===== src/rtl/mem_bus_arbiter.sv =====
// Purpose : two-master round-robin arbiter in front of a single memory/peripheral bus.
// Latency : req in IDLE -> mem_req next cycle; done one cycle after mem_ack (min 4 cycles/txn).
// Backpr. : one command in flight; requesters hold req until done, the loser waits for IDLE.
//
// Ports:
//   clk50M, rst                 - clock, asynchronous active-high reset
//   m{0,1}_req/is_write/addr/wdata - master commands, held stable while req is high
//   m{0,1}_rdata/done/err       - per-master completion (rdata held until that port's next done)
//   mem_req/is_write/addr/wdata - one-cycle issue strobe plus latched command
//   mem_rdata/mem_ack           - controller read data and completion pulse
//   grant, busy                 - owner of current/last transaction, non-IDLE indicator
// Optional: define MEM_ARB_TIMEOUT_EN to bound the WAIT state to TIMEOUT_CYCLES cycles.
module mem_bus_arbiter #(
  parameter int ADDR_WIDTH     = 32,
  parameter int DATA_WIDTH     = 32,
  parameter int TIMEOUT_CYCLES = 1024
) (
  input  logic                  clk50M,
  input  logic                  rst,
  input  logic                  m0_req,
  input  logic                  m0_is_write,
  input  logic [ADDR_WIDTH-1:0] m0_addr,
  input  logic [DATA_WIDTH-1:0] m0_wdata,
  output logic [DATA_WIDTH-1:0] m0_rdata,
  output logic                  m0_done,
  output logic                  m0_err,
  input  logic                  m1_req,
  input  logic                  m1_is_write,
  input  logic [ADDR_WIDTH-1:0] m1_addr,
  input  logic [DATA_WIDTH-1:0] m1_wdata,
  output logic [DATA_WIDTH-1:0] m1_rdata,
  output logic                  m1_done,
  output logic                  m1_err,
  output logic                  mem_req,
  output logic                  mem_is_write,
  output logic [ADDR_WIDTH-1:0] mem_addr,
  output logic [DATA_WIDTH-1:0] mem_wdata,
  input  logic [DATA_WIDTH-1:0] mem_rdata,
  input  logic                  mem_ack,
  output logic                  grant,
  output logic                  busy
);

  typedef enum logic [1:0] {S_IDLE, S_ISSUE, S_WAIT, S_DONE} state_t;

  state_t                  state_q, state_d;
  logic                    grant_q, grant_d;
  logic                    last_grant_q, last_grant_d;
  logic                    mem_req_q, mem_req_d;
  logic                    mem_is_write_q, mem_is_write_d;
  logic [ADDR_WIDTH-1:0]   mem_addr_q, mem_addr_d;
  logic [DATA_WIDTH-1:0]   mem_wdata_q, mem_wdata_d;
  logic [DATA_WIDTH-1:0]   m0_rdata_q, m0_rdata_d;
  logic [DATA_WIDTH-1:0]   m1_rdata_q, m1_rdata_d;
  logic                    m0_done_q, m0_done_d;
  logic                    m1_done_q, m1_done_d;
  logic                    m0_err_q, m0_err_d;
  logic                    m1_err_q, m1_err_d;
  logic                    busy_q, busy_d;

  logic                    any_req;
  logic                    pick;
  logic                    tmo;   // WAIT gives up this cycle (never when mem_ack is present)
  logic [DATA_WIDTH-1:0]   rd_val;

  assign any_req = m0_req | m1_req;
  // On a tie the port that did not own the last transaction wins.
  assign pick    = (m0_req && m1_req) ? ~last_grant_q : m1_req;

`ifdef MEM_ARB_TIMEOUT_EN
  localparam int CNT_W = $clog2(TIMEOUT_CYCLES + 1);
  logic [CNT_W-1:0] cnt_q, cnt_d;

  // cnt_q counts completed ack-less WAIT cycles; the limit is hit when this
  // cycle would make it TIMEOUT_CYCLES, so mem_ack in that cycle still wins.
  assign tmo = (state_q == S_WAIT) && !mem_ack && (cnt_q == CNT_W'(TIMEOUT_CYCLES - 1));

  always_comb begin
    cnt_d = cnt_q;
    if (state_q == S_ISSUE) begin
      cnt_d = '0;
    end else if (state_q == S_WAIT && !mem_ack) begin
      cnt_d = cnt_q + 1'b1;
    end
  end

  always_ff @(posedge clk50M or posedge rst) begin
    if (rst) begin
      cnt_q <= '0;
    end else begin
      cnt_q <= cnt_d;
    end
  end
`else
  // Without the timeout WAIT is unbounded; the limit parameter has no effect.
  assign tmo = 1'b0 && (TIMEOUT_CYCLES > 0);
`endif

  // State register (all flops).
  always_ff @(posedge clk50M or posedge rst) begin
    if (rst) begin
      state_q        <= S_IDLE;
      grant_q        <= 1'b0;
      last_grant_q   <= 1'b1;
      mem_req_q      <= 1'b0;
      mem_is_write_q <= 1'b0;
      mem_addr_q     <= '0;
      mem_wdata_q    <= '0;
      m0_rdata_q     <= '0;
      m1_rdata_q     <= '0;
      m0_done_q      <= 1'b0;
      m1_done_q      <= 1'b0;
      m0_err_q       <= 1'b0;
      m1_err_q       <= 1'b0;
      busy_q         <= 1'b0;
    end else begin
      state_q        <= state_d;
      grant_q        <= grant_d;
      last_grant_q   <= last_grant_d;
      mem_req_q      <= mem_req_d;
      mem_is_write_q <= mem_is_write_d;
      mem_addr_q     <= mem_addr_d;
      mem_wdata_q    <= mem_wdata_d;
      m0_rdata_q     <= m0_rdata_d;
      m1_rdata_q     <= m1_rdata_d;
      m0_done_q      <= m0_done_d;
      m1_done_q      <= m1_done_d;
      m0_err_q       <= m0_err_d;
      m1_err_q       <= m1_err_d;
      busy_q         <= busy_d;
    end
  end

  // Next-state logic.
  always_comb begin
    state_d = state_q;
    unique case (state_q)
      S_IDLE:  if (any_req) state_d = S_ISSUE;
      S_ISSUE: state_d = S_WAIT;   // mem_ack deliberately ignored here
      S_WAIT:  if (mem_ack || tmo) state_d = S_DONE;
      S_DONE:  state_d = S_IDLE;
      default: state_d = S_IDLE;
    endcase
  end

  // Output / datapath logic. Every output is the registered image of a
  // value computed from the next state, so nothing reaches a port combinationally.
  always_comb begin
    grant_d        = grant_q;
    last_grant_d   = last_grant_q;
    mem_is_write_d = mem_is_write_q;
    mem_addr_d     = mem_addr_q;
    mem_wdata_d    = mem_wdata_q;
    m0_rdata_d     = m0_rdata_q;
    m1_rdata_d     = m1_rdata_q;
    rd_val         = mem_ack ? mem_rdata : '1;

    if (state_q == S_IDLE && any_req) begin
      grant_d        = pick;
      mem_is_write_d = pick ? m1_is_write : m0_is_write;
      mem_addr_d     = pick ? m1_addr     : m0_addr;
      mem_wdata_d    = pick ? m1_wdata    : m0_wdata;
    end

    if (state_q == S_DONE) begin
      last_grant_d = grant_q;
    end

    // Reads capture controller data on ack, or all ones on timeout; writes keep rdata.
    if (state_q == S_WAIT && !mem_is_write_q && (mem_ack || tmo)) begin
      if (grant_q) begin
        m1_rdata_d = rd_val;
      end else begin
        m0_rdata_d = rd_val;
      end
    end

    mem_req_d = (state_d == S_ISSUE);
    busy_d    = (state_d != S_IDLE);
    m0_done_d = (state_d == S_DONE) && !grant_q;
    m1_done_d = (state_d == S_DONE) &&  grant_q;
    m0_err_d  = tmo && !grant_q;
    m1_err_d  = tmo &&  grant_q;
  end

  assign grant        = grant_q;
  assign busy         = busy_q;
  assign mem_req      = mem_req_q;
  assign mem_is_write = mem_is_write_q;
  assign mem_addr     = mem_addr_q;
  assign mem_wdata    = mem_wdata_q;
  assign m0_rdata     = m0_rdata_q;
  assign m1_rdata     = m1_rdata_q;
  assign m0_done      = m0_done_q;
  assign m1_done      = m1_done_q;
  assign m0_err       = m0_err_q;
  assign m1_err       = m1_err_q;

endmodule

===== config.mk =====
export PLATFORM = asap7
export DESIGN_NAME = mem_bus_arbiter
export DESIGN_NICKNAME = d
export VERILOG_FILES = /design/src/rtl/mem_bus_arbiter.sv
export SDC_FILE = /design/constraint.sdc
export NUM_CORES = 1
export LEC_CHECK = 0
export ABC_AREA = 0
export BUFFER_PORTS_ARGS = -buffer_cell BUFx2_ASAP7_75t_R
export CAP_MARGIN = 30
export CORE_ASPECT_RATIO = 1.5
export CORE_MARGIN = 1.5
export CORE_UTILIZATION = 47
export CORNER = TC
export CTS_BUF_LIST = BUFx4_ASAP7_75t_R
export CTS_CLUSTER_DIAMETER = 25
export CTS_CLUSTER_SIZE = 8
export DETAILED_ROUTE_END_ITERATION = 12
export GPL_TIMING_DRIVEN = 0
export PLACE_DENSITY = 0.77
export SYNTH_ARGS = -nofsm -noshare
export SYNTH_HDL_FRONTEND = slang
export SYNTH_SLANG_ARGS = --single-unit

===== constraint.sdc =====
# times in ps, capacitances in fF
create_clock -name clk50M -period 1680 [get_ports clk50M]
set_clock_uncertainty 10 [all_clocks]
set_input_delay 252 -clock clk50M [delete_from_list [all_inputs] [get_ports clk50M]]
set_output_delay 252 -clock clk50M [all_outputs]
set_load 1 [all_outputs]

# Word level (Yosys, flattened, before mapping)

Cells that the tools add are included.

Reduce and logical (&&, ||, !) cells: 12
Muxes and demuxes: 8
Bitwise gates (word level): 3
Equality and inequality tests: 5

Operators by type and width:

| cell                                                            | number |
|---|---|
| 32-bit 2-to-1 mux                                               | 3 |
| 2-bit case mux with 4 select lines                              | 1 |
| 2-bit == test, second input constant                            | 3 |
| 1-bit logical AND                                               | 6 |
| 2-bit by 1-bit == test with 1-bit output, second input constant | 2 |
| 2-bit 2-to-1 mux                                                | 2 |
| 2-bit AND reduction                                             | 2 |
| 1-bit zero test                                                 | 2 |
| 2-bit zero test                                                 | 1 |
| 1-bit 2-to-1 mux                                                | 2 |
| 1-bit NOT                                                       | 2 |
| 2-bit nonzero test                                              | 1 |
| 1-bit bitwise OR                                                | 1 |

Register bits: 137
Logic and storage cells: 40

# Logic depth before layout (Yosys ltp)

Gate-level depths: netlist of run 1.

Word-level depth: 5
Mapped depth: 6

# Worst setup path after synthesis of run 1

No wires, ideal clock.

Path kind: input port to flip-flop
Start: input port mem_ack
End: register m1_rdata_q[0], in the netlist m1_rdata[0]
Setup time: 18.7 ps
Path buffers: 2
Arrival time: 388.2 ps
Cell stages on the path: 6
Slack: 1263.1 ps
Required time: 1651.3 ps
Path through: NAND2x1 OR4x1 BUFx6f BUFx3 NAND2x1 AND2x2

Longest elaborated chain between the ends: 2
Elaborated cells between the ends (all ways): 3
Those cells by class: mux: 1; reduce/logical: 2

Ends and longest elaborated chain:

| element                       | RTL line | RTL |
|---|---|---|
| start, declared               | 39       | `input logic mem_ack,` |
| 1-bit logical AND             | 170      | `if (state_q == S_WAIT && !mem_is_write_q && (mem_ack \|\| tmo)) begin` |
| 2-bit AND reduction (no line) | -        |  |
| end signal, assigned          | 125      | `m1_rdata_q <= m1_rdata_d;` |
| end, declared                 | 54       | `logic [DATA_WIDTH-1:0] m1_rdata_q, m1_rdata_d;` |

Parallel ways exist; a longest one is shown, timed or not.
A chain may end at the register's enable or synchronous reset.

# Final worst setup path of run 1

Start: register grant_q, in the netlist grant
End: output port grant

RTL lines:

| element                | RTL line | RTL |
|---|---|---|
| start, declared        | 47       | `logic grant_q, grant_d;` |
| start signal, assigned | 118      | `grant_q <= grant_d;` |
| end, declared          | 40       | `output logic grant,` |

No word-level cell between the ends.

==> results of run 1 <==
==> how the worst max path moves through the flow <==
| stage | startpoint | endpoint | slack [ps] | depth (start not counted) |
|---|---|---|---|---|
| final | grant | grant | 1224 | 2 |
| after global routing | grant | grant | 1212 | 2 |
| after CTS | grant | grant | 1220 | 2 |
| after detailed placement | m1_req | mem_addr[11] | 1223 | 7 |
| after global placement | rst | last_grant_q | 734 | 2 |
| after floorplan | rst | last_grant_q | 897 | 1 |
==> placed cells by master, fill, tap and decap left out, types with 24 or more instances in the layout <==
| cell type | instances |
|---|---|
| AND2x2 | 100 |
| AO21x1 | 66 |
| BUFx2 | 328 |
| BUFx4 | 24 |
| DFFASRHQNx1 | 137 |
| INVx1 | 137 |
| NAND2x1 | 33 |
| OA21x2 | 33 |
| OA22x2 | 65 |
| OR3x1 | 64 |
| TIEHIx1 | 137 |
==> per-stage QoR <==
step	instances	hold WS, ps	total power, mW	setup WS (ps)	utilization [%]
global placement	1269	61.5	0.410	734	63.2
detailed placement	1271	61.2	0.412	1223	63.6
CTS	1301	61.3	0.469	1220	65.0
floorplan	839	59.3	0.337	897	-
global route	1301	62.0	0.483	1212	65.0
finish	1301	61.3	0.466	1224	65.0
==> kinds of logic (layout without fill, tap and decap cells) <==
family	Yosys count	in the layout	synth area share (%)
xor gates and xnor gates	1	1	0.161
other	2	139	0.0879
DFF	137	137	52.2
buffers and inverters	190	522	10.5
and+or+nand+nor	205	205	18.0
AOI/OAI and AO/OA	167	167	19.1
==> layer usage <==
layer | GRT usage (%) | wire, um | vias up
M1 | - | - | 3005
M2 | 18.0 | 821 | 4109
M3 | 19.9 | 1210 | 547
M4 | 6.54 | 343 | 215
M5 | 5.72 | 244 | 0
M6 | 0 | 0 | 0
M7 | 0 | 0 | -
==> flip-flops by register name (all words and copies together), names as in the netlist, 2 cells and up <==
| name | cells |
|---|---|
| state_q | 2 |
| mem_addr | 32 |
| m0_rdata | 32 |
| m1_rdata | 32 |
| mem_wdata | 32 |
==> worst max-delay path, stage by stage (launching register included) <==
cell and delay (ps):
DFFASRHQNx1 76, INVx2 20, BUFx2 23
==> final cells by class <==
class	count	area, um^2	area share (%)
Tie cell	139	6.08	4.51
Inverter	141	6.25	4.64
Clock inverter	6	0.365	0.270
Buffer	49	4.20	3.11
Sequential cell	137	51.9	38.5
Multi-Input combinational cell	373	37.1	27.5
Tap cell	130	3.79	2.81
Clock buffer	24	2.45	1.82
Timing Repair Buffer	302	22.7	16.9
==> report_power, final <==
group | internal [mW] | switching (mW)
sequential | 0.164 | 0.0178
combinational | 0.124 | 0.101
clock | 0.0262 | 0.0326
==> impl_metrics.ini, run 1 <==
[min_path]
worstHoldStart = m0_rdata[7]
min_path_type = reg2reg
whs_endpoint = m0_rdata[7]
hold_depth = 2

[sta]
worst_slew_pin_slew_ps = 92.3
fin_crit_sh_pct = 27.1
final_hold_viol_count = 0
rsz0062_at_grt = false
finalSetupTns_ps = 0
fin_crit_ps = 456
drv_slew = 0
setup_viol = 0
slew_headroom_pct = 71.2
fmax_mhz = 2190

[floorplanning]
die_height_um = 20.8
dieArea_um2 = 310
fp-row-count = 65
die_x_um = 14.9
initial_core_util_pct = 48.0
io-pin-count = 303
core_area_um2 = 208

[placed_design]
io_buffers = 300
gp_congestion = 0.588
placed_area_um2 = 132
hpwl_um = 2120

[route]
avgRoutedWirePerCell_um = 2.01
drt-initial-drc-count = 142
drc = 0
wirelength_um = 2620
first_pass_iters = 4
vias = 7876
antenna_left = 0
viasPerCell = 6.05

[clocking]
cts_root_buf = BUFx4
ctsHoldBuffers = 0
cts_tree = built
cts_buffers = 17
ctsResizeCount = 0
h-tree-depth = 4
cts.sinks = 137
cts_max_path_buffers = 2
clk_latency_ps = 76
cts_setup_buffers = 0
path_clk_slew_ps = 22

[finish]
area_growth_pct = 35.6
final_nets = 1327
fin_area_um2 = 135
nFillCells = 1173
drive_above_1_share_pct = 50.0
n_antenna_cell = 0

[synth]
yosys_warnings = 1
ys.flop_type = DFFASRHQNx1
synth_most_common_cell = INVx1
yosysSeqAreaShare_pct = 52.2
synth_common_cells = 138 x INVx1, 137 x DFFASRHQNx1, 100 x AND2x2
syn_area_um2 = 99.5
syn_inst = 702
ys_types = 23
synth_top_area_cell = DFFASRHQNx1
synth_area_leaders = DFFASRHQNx1 52%, OA22x2 9.5%, AND2x2 8.8%, INVx1 6.1%, AO21x1 5.8%
netlist.area_leader.share_pct = 52.2
postSynthAreaPerCell_um2 = 0.142
ys_async_sr_fraction_pct = 100
ys_ff_latch = 137

[power]
ir_worst_vdd_v = 0.000850
p_leak_nw = 97.7
power.density_mw_per_mm2 = 3450

[critical_path]
r2r-start = state_q[1]
path_max_fanout = 5
cp-start-kind = flop
r2r-end = m0_rdata[31]
crit_type = reg2out
reg2reg_depth = 5
worstPathArrival_ps = 194
worstPathRequired_ps = 1418
end_kind = output pin
rrSetupSlack_ps = 1400

[outcome]
outcome = complete, no violations

[global_routing]
grtUsageTotal_pct = 10.1
grt_pass1_wl_um = 3940
first_global_vias = 7480
grt_max_degree = 57
overflow = 0

[job]
maxCapViolCount = 0
Power figures use the tool's default switching activity.
==> inputs of run 2 (changes only) <==
PLACE_DENSITY = 0.8   (was 0.77)
clock period = 390 ps   (was 1680 ps; I/O delays follow)
==> impl_metrics.ini, run 2 (same netlist as run 1, synthesis figures left out) <==
[sta]
worst_slew_pin_slew_ps = 107
final_hold_viol_count = 0
fin_crit_ps = 281
finalSetupTns_ps = 0
fmax_mhz = 3560
drv_slew = 0
fin_crit_sh_pct = 72.0
rsz0062_at_grt = false
slew_headroom_pct = 66.5
setup_viol = 0
setup_slack_ps = 109
holdWs_ps = 12.0

[critical_path]
cp-startpoint = state_q[1]
r2r-end = m0_rdata[4]
r2r-start = state_q[1]
end_kind = flop
worstPathRequired_ps = 437
cp-start-kind = flop
path_max_fanout = 10
worstPathArrival_ps = 328
rrSetupSlack_ps = 109
endpoint = m0_rdata[4]
reg2reg_depth = 5
crit_type = reg2reg

[power]
p_clk_share_pct = 12.5
ir_worst_vdd_v = 0.00362
total_power_mw = 2.01
p_int_mw = 1.35
power.density_mw_per_mm2 = 14900
power.switching_uw = 662
p_seq_share_pct = 39.2
p_sw_share_pct = 33.0
p_leak_nw = 97.8
combPwrFrac_pct = 48.3

[finish]
area_growth_pct = 35.7
drive_above_1_share_pct = 50.2
n_antenna_cell = 0
nFillCells = 1157
layout_common_cells = 330 x BUFx2, 137 x INVx1, 137 x DFFASRHQNx1, 137 x TIEHIx1, 100 x AND2x2
fin_area_um2 = 135
layout_commonest_cell = BUFx2
final_nets = 1329

[clocking]
path_clk_slew_ps = 24
cts.sinks = 137
cts_buffers = 17
clk_latency_ps = 75
ctsResizeCount = 0
cts_root_buf = BUFx4
h-tree-depth = 4
cts_tree = built
cts_max_path_buffers = 2

[route]
first_pass_iters = 4
viasPerCell = 6.04
drt-initial-drc-count = 137
antenna_left = 0
vias = 7888
wirelength_um = 2660
avgRoutedWirePerCell_um = 2.04
drc = 0

[floorplanning]
die_x_um = 14.9
io-pin-count = 303
die_height_um = 20.8
dieArea_um2 = 310
fp-row-count = 65
core_area_um2 = 208
initial_core_util_pct = 48.0

[placed_design]
io_buffers = 300
gp_congestion = 0.583
place_ws_ps = 118
hpwl_um = 2150
placed_area_um2 = 132

[global_routing]
grtUsageTotal_pct = 10.3
overflow = 0
grt_max_degree = 59
first_global_vias = 7679
grt_pass1_wl_um = 4010

[job]
maxCapViolCount = 0

[outcome]
outcome = complete, no violations

[min_path]
min_path_type = in2reg
==> run 2: metal layers <==
| layer | vias to the layer above | part of all wire (%) | routed length, um | global-route usage [%] |
|---|---|---|---|---|
| M2 | 4031 | 30 | 799 | 18.4 |
| M3 | 624 | 47 | 1240 | 20.6 |
| M6 | 0 | 0 | 0 | 0 |
| M7 | - | 0 | 0 | 0 |
| M5 | 2 | 10 | 266 | 6.32 |
| M4 | 220 | 13 | 355 | 5.90 |
| M1 | 3011 | - | - | - |
==> run 2: how the worst min path moves through the flow <==
stage | start | to | cells after the start
2_1_floorplan | last_grant_q | last_grant_q | 2
3_3_place_gp | mem_addr[11] | mem_addr[11] | 2
3_5_place_dp | m0_rdata[25] | m0_rdata[25] | 2
4_1_cts | m0_addr[28] | mem_addr[28] | 3
5_1_grt | m0_addr[30] | mem_addr[30] | 3
6_report | m0_addr[19] | mem_addr[19] | 3
==> run 2: final cells by class <==
| type | instances | area, um^2 | share of cell area (%) |
|---|---|---|---|
| buffer | 49 | 4.20 | 3.11 |
| clock buffer | 21 | 2.14 | 1.59 |
| clock inverter | 11 | 0.700 | 0.518 |
| inverter | 141 | 6.25 | 4.63 |
| multi-input combinational | 373 | 37.1 | 27.5 |
| sequential | 137 | 51.9 | 38.4 |
| tap | 130 | 3.79 | 2.81 |
| tie | 139 | 6.08 | 4.50 |
| timing repair buffer | 304 | 22.9 | 16.9 |
==> run 2: metrics by stage <==
step                      util (%)  instances
final                         65.1       1305
after global routing          65.1       1305
after CTS                     65.1       1305
after detailed placement      63.6       1271
after global placement        63.2       1269
after floorplan                  -        839
==> run 2: power by group through the flow <==
stage	Clock, mW	Combinational (mW)	Sequential, mW
2_1_floorplan	0	0.656	0.791
6_report	0.251	0.970	0.786
4_1_cts	0.253	0.978	0.787
3_5_place_dp	0	0.974	0.801
3_3_place_gp	0	0.963	0.800
5_1_grt	0.266	1.02	0.796
==> run 2: worst max-delay path: stages (launching register included) <==
cell         delay [ps]
DFFASRHQNx1          83
INVx1                23
AND3x1               37
AND3x1               44
BUFx3                35
OA21x2               27
==> run 2: what timing repair did <==
item / CTS / global route
setup endpoints to repair: 0 / 0
hold buffers: 2 / 0
hold endpoints to repair: 23 / 0
setup buffers: 0 / 0
==> inputs of run 3 (changes only) <==
ABC_AREA = 1   (was 0)
PLACE_DENSITY = 0.75   (was 0.8)
clock period = 281 ps   (was 390 ps; I/O delays follow)
==> impl_metrics.ini, run 3 <==
[outcome]
outcome = complete, no violations

[sta]
slew_headroom_pct = 70.8
drv_slew = 0
worst_slew_pin_slew_ps = 93.4
fmax_mhz = 3670
setup_slack_ps = 8.16
setup_viol = 0
fin_crit_ps = 273
fin_crit_sh_pct = 97.1
final_hold_viol_count = 0

[route]
viasPerCell = 5.94
antenna_left = 0
first_pass_iters = 4
avgRoutedWirePerCell_um = 1.93
m2Wirelength_um = 1040
vias = 10600
wl_m4_um = 465
drt-initial-drc-count = 152
wirelength_um = 3450
dr.max_layer_used = M5
dr_wl_m3_um = 1720
drc = 0

[synth]
synth_area_leaders = DFFASRHQNx1 43%, OAI21x1 19%, NAND2x1 12%, NAND3x1 8.5%, INVx1 6.2%
syn_area_um2 = 120
yosys_warnings = 1
ys_types = 20
yosysSeqAreaShare_pct = 43.3
synth_common_cells = 195 x OAI21x1, 170 x INVx1, 161 x NAND2x1
ys.flop_type = DFFASRHQNx1
synth_most_common_cell = OAI21x1
ys_async_sr_fraction_pct = 100
netlist.area_leader.share_pct = 43.3
ys_ff_latch = 137
postSynthAreaPerCell_um2 = 0.137
synth_top_area_cell = DFFASRHQNx1
syn_inst = 874

[power]
p_seq_share_pct = 31.0
power.switching_mw = 1.51
total_power_mw = 3.46
p_sw_share_pct = 43.7
power.density_mw_per_mm2 = 19400
ir_worst_vdd_v = 0.00548
p_leak_nw = 120
p_int_mw = 1.95
p_clk_share_pct = 10.2
combPwrFrac_pct = 58.7

[critical_path]
rrSetupSlack_ps = 8
r2r-start = last_grant_q
r2r-end = mem_wdata[8]
slowest_delay_ps = 70
critPathSlowestCell = DFFASRHQNx1
worstPathRequired_ps = 330
path_max_fanout = 10
reg2reg_depth = 5
path_delay_family = buffers and inverters
worstPathArrival_ps = 322
cp-start-kind = flop
worstPathCellList = OAI21x1, BUFx2, BUFx2, NOR2x1, OAI21x1
path_buf_inv = 2
end_kind = flop
crit_type = reg2reg

[finish]
drive_above_1_share_pct = 42.9
n_antenna_cell = 0
layout_commonest_cell = BUFx2
final_cells = 1785
fin_util_pct = 70.4
final_nets = 1797
area_growth_pct = 48.4
layout_common_cells = 629 x BUFx2, 195 x OAI21x1, 168 x INVx1, 161 x NAND2x1

[floorplanning]
die_x_um = 16.1
core_area_um2 = 253
die_height_um = 22.6
fp-row-count = 72
dieArea_um2 = 362
initial_core_util_pct = 47.5
io-pin-count = 303

[job]
maxCapViolCount = 0

[global_routing]
grt_pass1_wl_um = 5430
grt_max_degree = 56
first_global_vias = 10500
grtUsageTotal_pct = 11.7
overflow = 0

[placed_design]
gp_congestion = 0.598
placed_cells = 1456
io_buffers = 299
place_ws_ps = 4.22
hpwl_um = 2440

[clocking]
h-tree-depth = 4
cts_buffers = 17
cts_root_buf = BUFx4
cts_tree = built
path_clk_slew_ps = 24
clk_latency_ps = 77
cts_max_path_buffers = 2
cts.sinks = 137

[min_path]
min_path_type = in2reg
worstHoldStart = m1_addr[16]
hold_depth = 5
whs_endpoint = mem_addr[16]
## run 3: layer usage
layer	up-vias	track usage (%)
M5	0	4.77
M2	5567	21.7
M6	0	0
M1	4032	-
M4	192	6.13
M3	806	24.7
M7	-	0
## run 3: cell families after synthesis
kind of cell | Yosys count | share of synthesized area [%]
buffers and inverters | 234 | 11.1
AOI/OAI and AO/OA | 199 | 19.3
other | 2 | 0.0729
and+or+nand+nor | 302 | 26.3
DFF | 137 | 43.3
## run 3: per-stage QoR
step           area, um^2  setup TNS [ps]  hold slack (ps)
6_report              178               0             7.52
5_1_grt               178          -0.623             1.20
4_1_cts               177               0             1.34
3_5_place_dp          153               0             56.1
3_3_place_gp          152           -33.2             56.1
2_1_floorplan         126               0             39.7
## run 3: timing repair
item / CTS / global route
hold endpoints to repair: 158 / 0
pin swaps: 0 / 1
hold buffers: 295 / 0
endpoints found under the setup margin: 1 / 97
resized for setup: 4 / 8
setup buffers: 0 / 4
## run 3: worst max-delay path by stage
stage	cells after the start	slack, ps	start	endpoint
5_1_grt	7	-0.6	state_q[0]	mem_addr[14]
4_1_cts	6	3	state_q[0]	m0_rdata[11]
3_5_place_dp	8	4	state_q[0]	mem_addr[18]
6_report	5	8	last_grant_q	mem_wdata[8]
2_1_floorplan	6	25	state_q[0]	m0_rdata[0]
3_3_place_gp	2	-33	rst	last_grant_q
## run 3: final cells by class
cell class              instances  area (um^2)
flip-flops and latches        137         51.9
multi-input cells             501         54.8
well taps                     144         4.20
plain buffers                  62         6.33
tie cells                     139         6.08
fillers                      1173         74.8
inverters                     172         7.63
clock inverters                 7        0.408
repair buffers                600         44.5
clock buffers                  23         2.35
## run 3: worst register-to-register path, delay by kind of cell, from the launching register on
family / cells / stage delay [ps]
simple gates: 1 / 26
buf+inv: 2 / 102
compound gates: 2 / 47
flops: 1 / 70
## run 3: power by group through the flow
stage	clock network, mW	logic, mW	registers, mW
final	0.354	2.03	1.07
after floorplan	0	1.37	1.08
after detailed placement	0	1.90	1.09
after global routing	0.377	2.14	1.09
after CTS	0.356	1.99	1.07
after global placement	0	1.88	1.09
